<file path="config.mk">
export PLATFORM = ihp-sg13g2
export DESIGN_NAME = uart_tx_fifo_flat
export DESIGN_NICKNAME = d
export VERILOG_FILES = /design/src/rtl/uart_tx_fifo_if.sv /design/src/rtl/uart_tx_fifo.sv /design/src/flat_wrapper.sv
export SDC_FILE = /design/constraint.sdc
export NUM_CORES = 1
export LEC_CHECK = 0
export BUFFER_PORTS_ARGS = -buffer_cell sg13g2_buf_1
export CAP_MARGIN = 20
export CORE_ASPECT_RATIO = 0.8
export CORE_UTILIZATION = 60
export CTS_CLUSTER_DIAMETER = 50
export DETAILED_ROUTE_END_ITERATION = 8
export PLACE_DENSITY = 0.8
export SETUP_SLACK_MARGIN = 0.2
export SLEW_MARGIN = 20
export SYNTH_ARGS = -nofsm -noshare
export SYNTH_HDL_FRONTEND = slang
export SYNTH_SLANG_ARGS = --single-unit
</file>
<file path="constraint.sdc">
create_clock -name clk -period 2.5 [get_ports clk]
set_clock_uncertainty 0.05 [all_clocks]
set_input_delay 0.25 -clock clk [delete_from_list [all_inputs] [get_ports clk]]
set_output_delay 0.25 -clock clk [all_outputs]
set_load 0.02 [all_outputs]
</file>
<file path="src/rtl/uart_tx_fifo_if.sv">
// -----------------------------------------------------------------------------
// uart_tx_fifo_if
// Byte handshake between a producer and the buffered UART transmitter.
//   tx_data  : byte offered by the producer
//   tx_valid : producer has a byte on tx_data
//   tx_ready : transmitter FIFO can take a byte this cycle
// A byte is transferred on a rising clock edge where tx_valid && tx_ready.
// -----------------------------------------------------------------------------
interface uart_tx_fifo_if;
    logic [7:0] tx_data;
    logic       tx_valid;
    logic       tx_ready;

    modport master (
        output tx_data,
        output tx_valid,
        input  tx_ready
    );

    modport slave (
        input  tx_data,
        input  tx_valid,
        output tx_ready
    );
endinterface

</file>
<file path="src/rtl/uart_tx_fifo.sv">
// -----------------------------------------------------------------------------
// uart_tx_fifo
// Buffered 8N1 UART transmitter. Bytes arrive over a valid/ready handshake into
// a circular FIFO and are serialised on tx at CLOCK_FREQ/BAUD_RATE clocks per
// bit: start bit (0), 8 data bits LSB first, stop bit (1). Queued bytes are sent
// back to back with no idle gap between frames.
//
// Ports:
//   clk        : system clock, rising edge
//   rst_n      : asynchronous active-low reset (truncates any frame in flight)
//   bus        : slave side of the byte handshake (tx_data/tx_valid/tx_ready)
//   tx         : registered serial output, idles high
//   busy       : FIFO non-empty or a frame is being shifted out
//   fifo_count : bytes waiting in the FIFO (the byte being shifted is excluded)
// -----------------------------------------------------------------------------
module uart_tx_fifo #(
    parameter int CLOCK_FREQ = 100_000_000,
    parameter int BAUD_RATE  = 115200,
    parameter int FIFO_DEPTH = 16
) (
    input  logic                        clk,
    input  logic                        rst_n,
    uart_tx_fifo_if.slave               bus,
    output logic                        tx,
    output logic                        busy,
    output logic [$clog2(FIFO_DEPTH):0] fifo_count
);

    localparam int CLKS_PER_BIT = CLOCK_FREQ / BAUD_RATE;
    localparam int AW           = $clog2(FIFO_DEPTH);
    localparam int CW           = AW + 1;
    localparam int BW           = (CLKS_PER_BIT > 1) ? $clog2(CLKS_PER_BIT) : 1;

    localparam logic [BW-1:0] BAUD_LAST  = BW'(CLKS_PER_BIT - 1);
    localparam logic [CW-1:0] COUNT_FULL = CW'(FIFO_DEPTH);

    typedef enum logic [1:0] {IDLE, START, DATA, STOP} state_t;

    // Serializer state
    state_t        state_reg, state_next;
    logic [BW-1:0] baud_reg,  baud_next;
    logic [2:0]    bit_reg,   bit_next;
    logic [7:0]    shift_reg, shift_next;
    logic          tx_reg,    tx_next;

    // FIFO state
    logic [7:0]    mem [FIFO_DEPTH];
    logic [AW-1:0] wr_ptr_reg;
    logic [AW-1:0] rd_ptr_reg;
    logic [CW-1:0] count_reg;
    logic          ready;
    logic          push;
    logic          pop;
    logic [7:0]    head;

    // Ready depends only on the current count, so a pop on the same edge
    // never lets a push in early.
    assign ready        = (count_reg != COUNT_FULL);
    assign push         = bus.tx_valid && ready;
    assign head         = mem[rd_ptr_reg];

    assign bus.tx_ready = ready;
    assign tx           = tx_reg;
    assign busy         = (state_reg != IDLE) || (count_reg != '0);
    assign fifo_count   = count_reg;

    // ------------------------------------------------------------------
    // FIFO storage: no reset on the array; emptiness is tracked by the
    // pointers and count, so stale contents are never observed.
    // ------------------------------------------------------------------
    always_ff @(posedge clk) begin
        if (push) begin
            mem[wr_ptr_reg] <= bus.tx_data;
        end
    end

    // Pointers wrap naturally because FIFO_DEPTH is a power of two.
    always_ff @(posedge clk or negedge rst_n) begin
        if (!rst_n) begin
            wr_ptr_reg <= '0;
            rd_ptr_reg <= '0;
            count_reg  <= '0;
        end else begin
            if (push) begin
                wr_ptr_reg <= wr_ptr_reg + AW'(1);
            end
            if (pop) begin
                rd_ptr_reg <= rd_ptr_reg + AW'(1);
            end
            if (push && !pop) begin
                count_reg <= count_reg + CW'(1);
            end else if (pop && !push) begin
                count_reg <= count_reg - CW'(1);
            end
        end
    end

    // ------------------------------------------------------------------
    // Serializer: state register
    // ------------------------------------------------------------------
    always_ff @(posedge clk or negedge rst_n) begin
        if (!rst_n) begin
            state_reg <= IDLE;
            baud_reg  <= '0;
            bit_reg   <= '0;
            shift_reg <= '0;
            tx_reg    <= 1'b1;
        end else begin
            state_reg <= state_next;
            baud_reg  <= baud_next;
            bit_reg   <= bit_next;
            shift_reg <= shift_next;
            tx_reg    <= tx_next;
        end
    end

    // ------------------------------------------------------------------
    // Serializer: next state. The baud counter restarts at 0 on every
    // state entry; a bit ends when it reaches BAUD_LAST.
    // ------------------------------------------------------------------
    always_comb begin
        state_next = state_reg;
        baud_next  = baud_reg + BW'(1);
        bit_next   = bit_reg;
        shift_next = shift_reg;
        pop        = 1'b0;

        case (state_reg)
            IDLE: begin
                baud_next = '0;
                if (count_reg != '0) begin
                    pop        = 1'b1;
                    shift_next = head;
                    state_next = START;
                end
            end
            START: begin
                if (baud_reg == BAUD_LAST) begin
                    baud_next  = '0;
                    bit_next   = '0;
                    state_next = DATA;
                end
            end
            DATA: begin
                if (baud_reg == BAUD_LAST) begin
                    baud_next  = '0;
                    shift_next = {1'b0, shift_reg[7:1]};
                    if (bit_reg == 3'd7) begin
                        state_next = STOP;
                    end else begin
                        bit_next = bit_reg + 3'd1;
                    end
                end
            end
            STOP: begin
                if (baud_reg == BAUD_LAST) begin
                    baud_next = '0;
                    // Chain straight into the next frame when data is waiting.
                    if (count_reg != '0) begin
                        pop        = 1'b1;
                        shift_next = head;
                        state_next = START;
                    end else begin
                        state_next = IDLE;
                    end
                end
            end
            default: begin
                baud_next  = '0;
                state_next = IDLE;
            end
        endcase

        // tx is registered from the upcoming state so the line changes on
        // the same edge the state does.
        case (state_next)
            START:   tx_next = 1'b0;
            DATA:    tx_next = shift_next[0];
            default: tx_next = 1'b1;
        endcase
    end

endmodule

</file>
<file path="src/flat_wrapper.sv">
// flat-port wrapper written by rule: the top's interface ports become plain ports
module uart_tx_fifo_flat 
#(
    parameter int CLOCK_FREQ = 100_000_000,
    parameter int BAUD_RATE  = 115200,
    parameter int FIFO_DEPTH = 16
)
  (clk, rst_n, tx, busy, fifo_count, bus_tx_data, bus_tx_valid, bus_tx_ready);
  uart_tx_fifo_if bus_i ();
  input  logic clk;
  input  logic rst_n;
  output logic tx;
  output logic busy;
  output logic [$clog2(FIFO_DEPTH):0] fifo_count;
  input wire logic [$bits(bus_i.tx_data)-1:0] bus_tx_data;
  input wire logic [$bits(bus_i.tx_valid)-1:0] bus_tx_valid;
  output wire logic [$bits(bus_i.tx_ready)-1:0] bus_tx_ready;
  assign bus_i.tx_data = bus_tx_data;
  assign bus_i.tx_valid = bus_tx_valid;
  assign bus_tx_ready = bus_i.tx_ready;
  uart_tx_fifo #(.CLOCK_FREQ(CLOCK_FREQ), .BAUD_RATE(BAUD_RATE), .FIFO_DEPTH(FIFO_DEPTH)) u_core (.clk(clk), .rst_n(rst_n), .bus(bus_i), .tx(tx), .busy(busy), .fifo_count(fifo_count));
endmodule
</file>
# [After elaboration in Yosys (flattened, before gate mapping)]
# Memories as Yosys holds them, arrays and structs flattened.
# Index checks and enable logic that the tools add are counted.
[word_totals] reg_bits=37 mem_bits_rw=128 in_bits=11 output_inout_bits=8 elab_cells=68 n_memories=1
[memory_table] memory="u_core.mem" words=16 word_bits=8 rd=1 rd_ports_with_merged_regs=0 write_ports=1 line_no="uart_tx_fifo.sv:47" source="logic [7:0] mem [FIFO_DEPTH];"
[classes] addsub=6 eq_ne=12 n_mux=25 n_reduce_logical=15
[ops] op="$mux W8" n=3
[ops] op="$pmux W8 S3" n=1
[ops] op="$pmux W10 S2" n=1
[ops] op="$add A10 B1 Y10 const B" n=1
[ops] op="$eq A10 B10 Y1 const B" n=1
[ops] op="$mux W10" n=1
[ops] op="$mux W2" n=5
[ops] op="$mux W5" n=2
[ops] op="$mux W3" n=3
[ops] op="$add A4 B1 Y4 const B" n=2
[ops] op="$pmux W2 S4" n=1
[ops] op="$eq A2 B2 Y1 const B" n=3
[ops] op="$ne A2 B1 Y1 const B" n=3
[ops] op="$pmux W3 S2" n=1
[ops] op="$reduce_bool A2 Y1" n=3
[ops] op="$add A5 B1 Y5 const B" n=1
[ops] op="$mux W1" n=5
[ops] op="$ne A5 B5 Y1 const B" n=1
[ops] op="$reduce_bool A5 Y1" n=1
[ops] op="$sub A5 B1 Y5 const B" n=1
[ops] op="$eq A2 B1 Y1 const B" n=2
[ops] op="$pmux W1 S2" n=2
[ops] op="$reduce_and A4 Y1" n=1
[ops] op="$add A3 B1 Y3 const B" n=1
[ops] op="other kinds (9)" n=12

# [Depth between registers and ports, before layout]
# Gate-level depths: netlist of run 1.
[logic_depth] word_depth=7 ltp_mapped=8 depth_no_buf=5

# [Worst setup path before layout of run 1]
# No wires, ideal clock.
[synth_timing] path_type="flip-flop to flip-flop" start="reg u_core.count_reg[2] (netlist: u_core.fifo_count[2])" end="mem u_core.mem[0][0]" setup_time_ps=122 arrival_time_ps=1182 required_time_ps=2328 setup_slack_ps=1146 path_stages_with_launch=9 n_path_buf=3 synth_period_minus_slack_ps=1354 cell_sequence="dfrbpq_1 -> buf_16 -> nor4_2 -> a21o_1 -> buf_2 -> nor3_1 -> nand2_1 -> buf_4 -> mux2_1"
[synth_via] elab_chain_cells=4
[synth_lines] item="start, declared" line_no="uart_tx_fifo.sv:50" source="logic [CW-1:0] count_reg;"
[synth_lines] item="start signal, assigned" line_no="uart_tx_fifo.sv:91" source="count_reg <= count_reg + CW'(1);"
[synth_lines] item="start signal, assigned" line_no="uart_tx_fifo.sv:93" source="count_reg <= count_reg - CW'(1);"
[synth_lines] item="$ne A5 B5 Y1" line_no="uart_tx_fifo.sv:58" source="assign ready = (count_reg != COUNT_FULL);"
[synth_lines] item="$logic_and A1 B1 Y1" line_no="uart_tx_fifo.sv:59" source="assign push = bus.tx_valid && ready;"
[synth_lines] item="$mux W1" line_no="uart_tx_fifo.sv:72" source="if (push) begin"
[synth_lines] item="$mux W1 (implied by the code)" line_no="uart_tx_fifo.sv:73" source="mem[wr_ptr_reg] <= bus.tx_data;"
[synth_lines] item="end, declared" line_no="uart_tx_fifo.sv:47"
# Every way passes these cells.

# [Worst setup path in the final report of run 1]
[layout_timing] start="reg u_core.count_reg[1] (netlist: u_core.fifo_count[1])" end="mem u_core.mem[11][4]"
# The elaborated chain is that of the path after synthesis.

==> results of run 1 <==
power by group:
part           internal (mW)  switching [mW]
logic                   1.06           0.650
registers               5.09           0.450
clock network           1.90           0.872
total                   8.05            1.97
Yosys cell counts, drive strengths merged:
cell and count:
dfrbpq 165, mux2 147, buf 64, mux4 33, nor2 30, nand3 24, nand2 21, a21oi 16
o21ai 14, xnor2 14, inv 11, nor3 10, a21o 8, nand4 7, a221oi 6, nor2b 6
or2 6, nor4 5, xor2 5, a22oi 4, nand2b 4, and2 3, and4 3, or4 2
and3 1, or3 1, tiehi 1
final timing paths:
path,depth (start not counted),from,endpoint
setup / recovery,5,u_core.fifo_count[1],u_core.mem[11][4]
hold / removal,2,bus_tx_data[6],u_core.mem[2][6]
setup reg to reg,5,u_core.fifo_count[1],u_core.mem[11][4]
hold reg to reg,2,u_core.shift_reg[7],u_core.shift_reg[7]
max in group asynchronous,3,rst_n,u_core.rd_ptr_reg[1]
min in group asynchronous,1,rst_n,u_core.state_reg[0]
worst register-to-register path: stages, from the launching register on:
cell and delay (ns):
dfrbpq_1 0.26, nor4_2 0.11, a21oi_2 0.17, nand3_1 0.27, nor3_2 0.49, mux2_1 0.26
metrics by stage:
stage          area (um2)  power, mW  util (%)  cells
3_3_place_gp        15400       7.17      64.8    741
6_report            16900       10.0      71.2    795
5_1_grt             16900       10.4      71.2    795
3_5_place_dp        15400       7.26      64.8    741
4_1_cts             16900       10.0      71.2    795
2_1_floorplan       15600       6.88         -    738
final cells by class:
cell class,count,area (um2)
Tie cell,128,929
Fill cell,956,6840
Inverter,11,61.7
Multi-Input combinational cell,370,5840
Timing Repair Buffer,67,488
Sequential cell,165,8080
Clock buffer,49,1500
Clock inverter,5,27.2
cells in the final DEF, fill, tap and decap left out, types with 7 or more instances in the layout:
cell type  instances
nand3_1           24
nor2_1            28
a21oi_1           15
nand4_1            7
mux2_1           147
nand2_1           21
a21o_1             8
buf_8             33
mux4_1            33
buf_16            16
o21ai_1           14
xnor2_1           14
buf_1             66
nor3_1             8
tiehi            128
inv_1             15
dfrbpq_1         165
logic make-up (layout without fill, tap and decap cells):
group,after synthesis,count (layout)
AO/OA/AOI/OAI,48,48
multiplexers,180,180
other,1,128
AND/OR/NAND/NOR,123,123
XOR/XNOR,19,19
buffers and inverters,75,132
flip-flops,165,165
metal layers:
| metal | vias to the layer above | routed length [um] | global-route usage [%] |
|---|---|---|---|
| Metal1 | 2597 | - | - |
| Metal2 | 2345 | 12500 | 21.7 |
| Metal4 | 3 | 584 | 0.279 |
| Metal5 | - | 11 | 0 |
| Metal3 | 100 | 11700 | 15.8 |
==> run summary, run 1 <==
Crit path largest cell delay = 0.49 ns
Port Buffers = 18
Slew @ Worst Pin = 0.650 ns
final worst setup slack = 0.747 ns
total die area = 36800 um2
violated checks = max-fanout violations
status = finished, violations left
clock buffer depth = 3
post-synthesis xor/xnor area fraction = 1.87%
largest net degree at the start of global routing = 17
Place WS = 0.749 ns
core area = 23800 um2
Worst Path Max Fanout = 8
Rel. slew slack = 74.1%
Power Dens Cells = 592 nW/um2
Hold Fails Final Rpt = 0
Req. time, crit path = 2.69 ns
GRT overflow = 0
Total Neg Setup Slack = 0 ns
std cell rows = 36
Initial Util = 61.9%
1st-iter DRT viols = 200
Period minus WS final = 1.75 ns
drt wl/cell = 31.3 um
final setup fails = 0
root cell of the clock tree = buf_8
share of cells above drive strength 1 = 7.80%
drt first pass iters = 4
global-route wire length before repair = 39.1 mm
Die X = 210 um
Clock Latency Late Sink = 0.38 ns
max-fanout violation count = 1
synth top area cells = dfrbpq_1 (55%), mux2_1 (18%), mux4_1 (8.5%)
Hold Path Class = in2reg
CTS tree = built
# diodes = 0
Num CTS Buffers = 49
RSZ-0062 raised after global routing = false
post-synthesis cell type count = 38
antenna violations before repair = 0
R2R Setup Slk = 0.75 ns
Bufs and invs on worst path = 0
largest area contributor in the netlist = dfrbpq_1
post-synthesis mux area share = 26.7%
highest clock rate = 0.570 GHz
Data arrival, critical path = 1.94 ns
Simple-Gate Fraction of Synth Area = 7.69%
Worst path slowest cell = nor3_2
compound-cell area share of the yosys netlist = 3.46%
final slew viol count = 0
Tapcells = 0
Global Route Usage Sum = 9.30%
Largest register FFs = 128
startpoint type of the worst setup path = flip-flop
hold-fix buffers at CTS = 0
Mapped Cells = 611
# Post-CTS Setup Buffers = 0
Peak VDD IR = 10500 uV
WS Path Type = reg2reg
Tcrit/Tclk final = 70.1%
Final #Nets = 803
cell area after synthesis = 14700 um2
TritonCTS sink count = 165
die height = 175 um
Worst Setup End Kind = flip-flop
sequential area share after synthesis = 54.9%
number of global-route vias before repair = 5452
Synth Warn # = 1
I/O Pins = 19
syn_area_per_cell = 24.1 um2
Hold WS = 0.0685 ns
detailed-route via count = 5045
post-CTS sizing = 0
WL final = 24.8 mm
crit-path cells = nor4_2 -> a21oi_2 -> nand3_1 -> nor3_2 -> mux2_1
HPWL Detailed = 17.7 mm
delay-heaviest family, CP = simple AND/OR/NAND/NOR gates
Worst-path clk slew = 0.03 ns
Pleak = 559 nW
maxcap violations = 0
Yosys reg bits = 165
Routed Antenna Nets = 0
DRC viols = 0
top-area cell type share of the netlist area = 54.9%
GP Congestion = 0.452
vias per cell = 6.35
largest family of logic cells by synthesized area = multiplexers
Area Overhead vs Synth = 15.0%
htree depth = 5
No activity file was read; power rests on OpenSTA's default activity.
==> run 2: changes to the inputs <==
- ABC_AREA: unset -> 1
- clock period: 2.5 -> 1.66 ns (I/O delays scaled with it)
==> run 2 against run 1 <==
  * The flow still finishes with violations (max-fanout violations)
  * Critical path depth is 5 higher
  * Clock power is 51% higher
  * Worst setup slack worse by 0.55 ns
  * Critical endpoint is now u_core.mem[11][3]
  * Largest cell class unchanged
  * Largest power group unchanged
==> run summary, run 2 <==
Data arrival, critical path = 1.64 ns
Synth Warn # = 1
Initial Util = 61.5%
Sw Share = 22.3%
RSZ-0062 raised after global routing = true
TritonCTS sink count = 165
start point of the critical path = u_core.fifo_count[1]
crit-path cells = nor4_2 -> buf_1 -> nand2_2 -> nand2_2 -> nor2_2 -> nand2_2 -> inv_2 -> nand3_1 -> buf_4 -> o21ai_1
top-area cell type share of the netlist area = 55.7%
Peak VDD IR = 16300 uV
crit path capture = u_core.mem[11][3]
largest net degree at the start of global routing = 17
Routed Antenna Nets = 0
Die X = 209 um
Pleak = 487 nW
Yosys reg bits = 165
HPWL Detailed = 20.4 mm
Worst-path clk slew = 0.03 ns
Period minus WS final = 1.46 ns
Worst Setup End Kind = flip-flop
count leader, synth = dfrbpq_1
Worst Path Max Fanout = 7
clock buffer depth = 3
Worst path slowest cell = dfrbpq_2
Tapcells = 0
most common cell after layout, fill and taps aside = dfrbpq_1
largest area contributor in the netlist = dfrbpq_1
DRC viols = 0
Post-synth top flop = dfrbpq_1
Reg-to-Reg Start = u_core.fifo_count[1]
number of global-route vias before repair = 6806
Hold Path Class = in2reg
Req. time, crit path = 1.84 ns
drt first pass iters = 5
antenna violations before repair = 0
Worst path depth = 10
Crit path largest cell delay = 0.21 ns
Global Route Usage Sum = 10.5%
std cell rows = 36
sequential area share after synthesis = 55.7%
crit-path most repeated cell = nand2_2
# diodes = 0
Slew @ Worst Pin = 0.267 ns
synth top area cells = dfrbpq_1 (56%), a21oi_1 (7.2%), o21ai_1 (6.6%)
share of cells above drive strength 1 = 14.8%
Power Dens Cells = 818 nW/um2
NetSw = 3.26 mW
Clock Latency Late Sink = 0.37 ns
GRT overflow = 0
syn_area_per_cell = 16.1 um2
die height = 174 um
WL final = 28.8 mm
WS Path Type = reg2reg
maxcap violations = 0
Rel. slew slack = 89.4%
Hold Fails Final Rpt = 0
core area = 23600 um2
cell area after synthesis = 14500 um2
final instance area = 17900 um2
depth of the most critical reg-to-reg path = 10
post-synthesis cell type count = 28
Port Buffers = 18
clock network power share = 28.6%
I/O Pins = 19
violated checks = max-fanout violations
CTS tree = built
1st-iter DRT viols = 460
R2R Setup Slk = 0.20 ns
Place WS = 0.108 ns
Final #Nets = 1187
delay-heaviest family, CP = simple AND/OR/NAND/NOR gates
final setup fails = 0
status = finished, violations left
Tcrit/Tclk final = 88.1%
commonest cells in the synthesized netlist = dfrbpq_1 (165), a21oi_1 (115), nand2_1 (109)
Num CTS Buffers = 49
GP Congestion = 0.454
commonest non-fill, non-tap cells in the layout = dfrbpq_1 (157), tiehi (128), a21oi_1 (113)
Hold WS = 0.0286 ns
Mapped Cells = 901
total die area = 36300 um2
root cell of the clock tree = buf_8
final worst setup slack = 0.198 ns
Area Overhead vs Synth = 23.3%
global-route wire length before repair = 44.7 mm
Bufs and invs on worst path = 3
hold path start = bus_tx_data[7]
highest clock rate = 0.684 GHz
Largest register FFs = 128
combinational share of power = 16.1%
Reg-to-Reg End = u_core.mem[11][3]
drt wl/cell = 24.5 um
final slew viol count = 0
Area after DPL = 15600 um2
htree depth = 5
detailed-route via count = 6900
max-fanout violation count = 1
Sequential Power Share = 55.3%
startpoint type of the worst setup path = flip-flop
vias per cell = 5.85
Int Pwr = 11.4 mW
Total Neg Setup Slack = 0 ns
## run 2: cell count changes after synthesis, moves of 21 or more
cell | before | now
nand2_2 | 0 | 21
mux2_1 | 147 | 0
o21ai_1 | 14 | 105
nor2_1 | 28 | 84
mux4_1 | 33 | 0
inv_1 | 10 | 73
nand3_1 | 24 | 78
nand2_1 | 21 | 109
a21oi_1 | 15 | 115
## run 2: timing repair
item,4_1_cts,5_1_grt
endpoints found under the hold margin,10,1
gates resized for setup,6,69
pin swaps,8,28
endpoints found under the setup margin,54,94
hold buffers,6,1
setup buffers,12,26
## run 2: cells by family after synthesis
kind of cell	share of synthesized area, %
AOI/OAI and AO/OA	16.0
xor gates and xnor gates	1.00
buffers and inverters	7.87
DFF	55.7
other	0.0500
and+or+nand+nor	19.4
## run 2: layout make-up
| class | instances | area (um2) |
|---|---|---|
| Tie cell | 128 | 929 |
| Fill cell | 999 | 5700 |
| Clock buffer | 49 | 1500 |
| Clock inverter | 5 | 27.2 |
| Multi-Input combinational cell | 595 | 5320 |
| Sequential cell | 165 | 8100 |
| Timing Repair Buffer | 156 | 1530 |
| Inverter | 81 | 475 |
## run 2: stage by stage
| step | utilization, % | power [mW] | std cells |
|---|---|---|---|
| 6_report | 75.8 | 14.6 | 1179 |
| 3_3_place_gp | 66.3 | 10.1 | 1080 |
| 3_5_place_dp | 66.3 | 10.3 | 1080 |
| 4_1_cts | 73.8 | 14.5 | 1152 |
| 2_1_floorplan | - | 9.65 | 1028 |
| 5_1_grt | 75.8 | 15.2 | 1179 |
## run 2: power by group through the flow
stage / Combinational (mW) / Clock (mW) / Sequential, mW
3_5_place_dp: 2.16 / 0 / 8.10
5_1_grt: 2.64 / 4.37 / 8.19
4_1_cts: 2.23 / 4.19 / 8.08
2_1_floorplan: 1.69 / 0 / 7.95
6_report: 2.35 / 4.18 / 8.09
3_3_place_gp: 2.07 / 0 / 8.07
## run 2: layer usage
metal	global-route usage [%]	wire, um
Metal3	16.5	12500
Metal5	0	19
Metal4	0.110	1330
Metal2	26.5	15000
## run 2: worst min-delay path: cells and delay by family
kind	cells	cell delay (ns)
buffers and inverters	1	0.13
AOI/OAI and AO/OA	1	0.04
and+or+nand+nor	1	0.07
## run 2: worst min path at each step
stage / endpoint / cells after the start
2_1_floorplan: u_core.baud_reg[0] / 0
3_3_place_gp: u_core.wr_ptr_reg[0] / 1
3_5_place_dp: u_core.baud_reg[0] / 1
4_1_cts: u_core.mem[5][1] / 3
5_1_grt: u_core.mem[0][6] / 3
6_report: u_core.mem[0][7] / 3
==> run 3: changes to the inputs <==
- ABC_AREA: 1 -> unset
- CORE_ASPECT_RATIO: 0.8 -> 0.7
- CORE_MARGIN: unset -> 20
==> run 3 against run 2 <==
  * Total power increased by 4.5%
  * Clock power about the same
  * Global-route usage shrank 1.4 points
  * Final cell count shrank 29%
  * Register-to-register slack got worse by 0.06 ns
  * Via count is 23% lower
  * Wire length is 9.3% lower
  * The run still ends with max-fanout violations unresolved
==> run summary, run 3 (synthesized netlist as in run 1, its figures left out) <==
status = finished, violations left
violated checks = max-fanout violations
Hold Path Class = in2reg
Slew @ Worst Pin = 0.422 ns
number of global-route vias before repair = 5636
startpoint type of the worst setup path = flip-flop
final slew viol count = 0
Worst path slowest cell = nand2_1
Period minus WS final = 1.52 ns
Final #Nets = 843
largest net degree at the start of global routing = 17
DRC viols = 0
commonest non-fill, non-tap cells in the layout = dfrbpq_1 (164), mux2_1 (147), tiehi (128)
Port Buffers = 18
Tcrit/Tclk final = 91.7%
hold path start = bus_tx_data[6]
NetSw = 3.06 mW
Initial Util = 63.2%
highest clock rate = 0.657 GHz
GP Congestion = 0.468
std cell rows = 33
Largest register FFs = 128
most common cell after layout, fill and taps aside = dfrbpq_1
CTS tree = built
crit-path cells = nor4_2 -> a21o_1 -> buf_1 -> nor3_1 -> nand2_1 -> mux2_1
core area = 23300 um2
drt first pass iters = 5
total die area = 38900 um2
root cell of the clock tree = buf_8
Sw Share = 20.1%
Tapcells = 0
Req. time, crit path = 1.86 ns
Power Dens Cells = 875 nW/um2
vias per cell = 6.37
I/O Pins = 19
WL Metal3 = 12.2 mm
detailed-route via count = 5316
Int Pwr = 12.2 mW
R2R Setup Slk = 0.14 ns
Crit path largest cell delay = 0.42 ns
delay-heaviest family, CP = simple AND/OR/NAND/NOR gates
Clock Latency Late Sink = 0.37 ns
depth of the most critical reg-to-reg path = 6
GRT overflow = 0
HPWL Detailed = 18.4 mm
Routed Antenna Nets = 0
clock network power share = 27.5%
TritonCTS sink count = 165
maxcap violations = 0
Fillers = 845
htree depth = 5
worst hold endpoint = u_core.mem[2][6]
drt wl/cell = 31.3 um
wire length on Metal4 = 748 um
Pleak = 515 nW
Worst-path clk slew = 0.03 ns
Global Route Usage Sum = 9.12%
share of cells above drive strength 1 = 12.3%
Num CTS Buffers = 49
WL final = 26.2 mm
Sequential Power Share = 54.4%
# diodes = 0
final worst setup slack = 0.138 ns
Reg-to-Reg Start = u_core.fifo_count[1]
Data arrival, critical path = 1.72 ns
Reg-to-Reg End = u_core.mem[8][4]
Bufs and invs on worst path = 1
antenna violations before repair = 0
Rel. slew slack = 83.2%
Metal2 wire length = 13.2 mm
final setup fails = 0
max-fanout violation count = 1
Die X = 227 um
Hold Path Cell Cnt = 2
1st-iter DRT viols = 244
combinational share of power = 18.0%
WS Path Type = reg2reg
Place WS = 0.0711 ns
die height = 171 um
Worst Path Max Fanout = 8
clock buffer depth = 3
Total Neg Setup Slack = 0 ns
global-route wire length before repair = 40.4 mm
Worst Setup End Kind = flip-flop
RSZ-0062 raised after global routing = true
Area Overhead vs Synth = 18.5%
Hold Fails Final Rpt = 0
Peak VDD IR = 9400 uV
[run 3: cell types whose count changed in the layout (fill, tap and decap cells not counted), moves of 11 or more]
cell | previous run | this run
buf_1 | 97 | 74
o21ai_1 | 105 | 14
nand3_1 | 78 | 24
nand2_2 | 24 | 5
a22oi_1 | 23 | 4
nand2_1 | 106 | 16
nor2_2 | 14 | 3
mux2_1 | 0 | 147
a21oi_1 | 113 | 12
nor2_1 | 82 | 27
mux4_1 | 0 | 33
inv_1 | 73 | 15
[run 3: routing by layer]
| layer | global-route usage (%) | share of wire, % |
|---|---|---|
| Metal4 | 0.0347 | 2.9 |
| Metal5 | 0 | 0.065 |
| Metal2 | 21.8 | 50 |
| Metal3 | 15.4 | 47 |
[run 3: final cells by class]
class / instances / area (um2) / area share (%)
sequential: 165 / 8080 / 46.3
clock buffer: 49 / 1500 / 8.62
inverter: 11 / 61.7 / 0.354
tie: 128 / 929 / 5.32
clock inverter: 5 / 27.2 / 0.156
multi-input combinational: 370 / 5890 / 33.8
timing repair buffer: 107 / 951 / 5.45
[run 3: worst register-to-register path: stages (launching register included)]
cell	delay, ns
dfrbpq_1	0.18
nor4_2	0.05
a21o_1	0.14
buf_1	0.13
nor3_1	0.22
nand2_1	0.42
mux2_1	0.22
[run 3: stage by stage]
| stage | util [%] | total power [mW] | hold WS [ns] | cell area (um2) | instances |
|---|---|---|---|---|---|
| finish | 74.9 | 15.3 | 0.0429 | 17500 | 835 |
| global route | 74.9 | 15.8 | 0.0268 | 17500 | 835 |
| CTS | 74.2 | 15.2 | 0.0197 | 17300 | 825 |
| detailed placement | 67.1 | 11.0 | 0.249 | 15600 | 764 |
| global placement | 67.1 | 10.8 | 0.235 | 15600 | 764 |
| floorplan | - | 10.4 | 0.213 | 15600 | 738 |
[run 3: what timing repair did]
action | 4_1_cts | 5_1_grt
setup buffers | 3 | 10
gates resized for setup | 7 | 18
endpoints found under the hold margin | 6 | 0
setup endpoints to repair | 95 | 87
hold buffers | 4 | 0
pin swaps | 2 | 4
[run 3: worst max-delay path by stage]
| stage | startpoint | end | slack (ns) | cells past startpoint |
|---|---|---|---|---|
| 2_1_floorplan | u_core.fifo_count[2] | u_core.mem[0][0] | 0.31 | 8 |
| 3_3_place_gp | bus_tx_valid | u_core.mem[0][0] | 0.10 | 7 |
| 3_5_place_dp | bus_tx_valid | u_core.mem[12][3] | 0.07 | 7 |
| 4_1_cts | u_core.wr_ptr_reg[1] | u_core.mem[13][3] | 0.12 | 4 |
| 5_1_grt | u_core.state_reg[0] | busy | 0.07 | 5 |
| 6_report | u_core.fifo_count[1] | u_core.mem[8][4] | 0.14 | 6 |
[run 3: power by group through the flow]
stage,registers (mW),clock network [mW],logic [mW]
finish,8.31,4.21,2.75
global route,8.45,4.38,2.96
CTS,8.32,4.21,2.69
detailed placement,8.35,0,2.63
global placement,8.30,0,2.53
floorplan,8.12,0,2.24
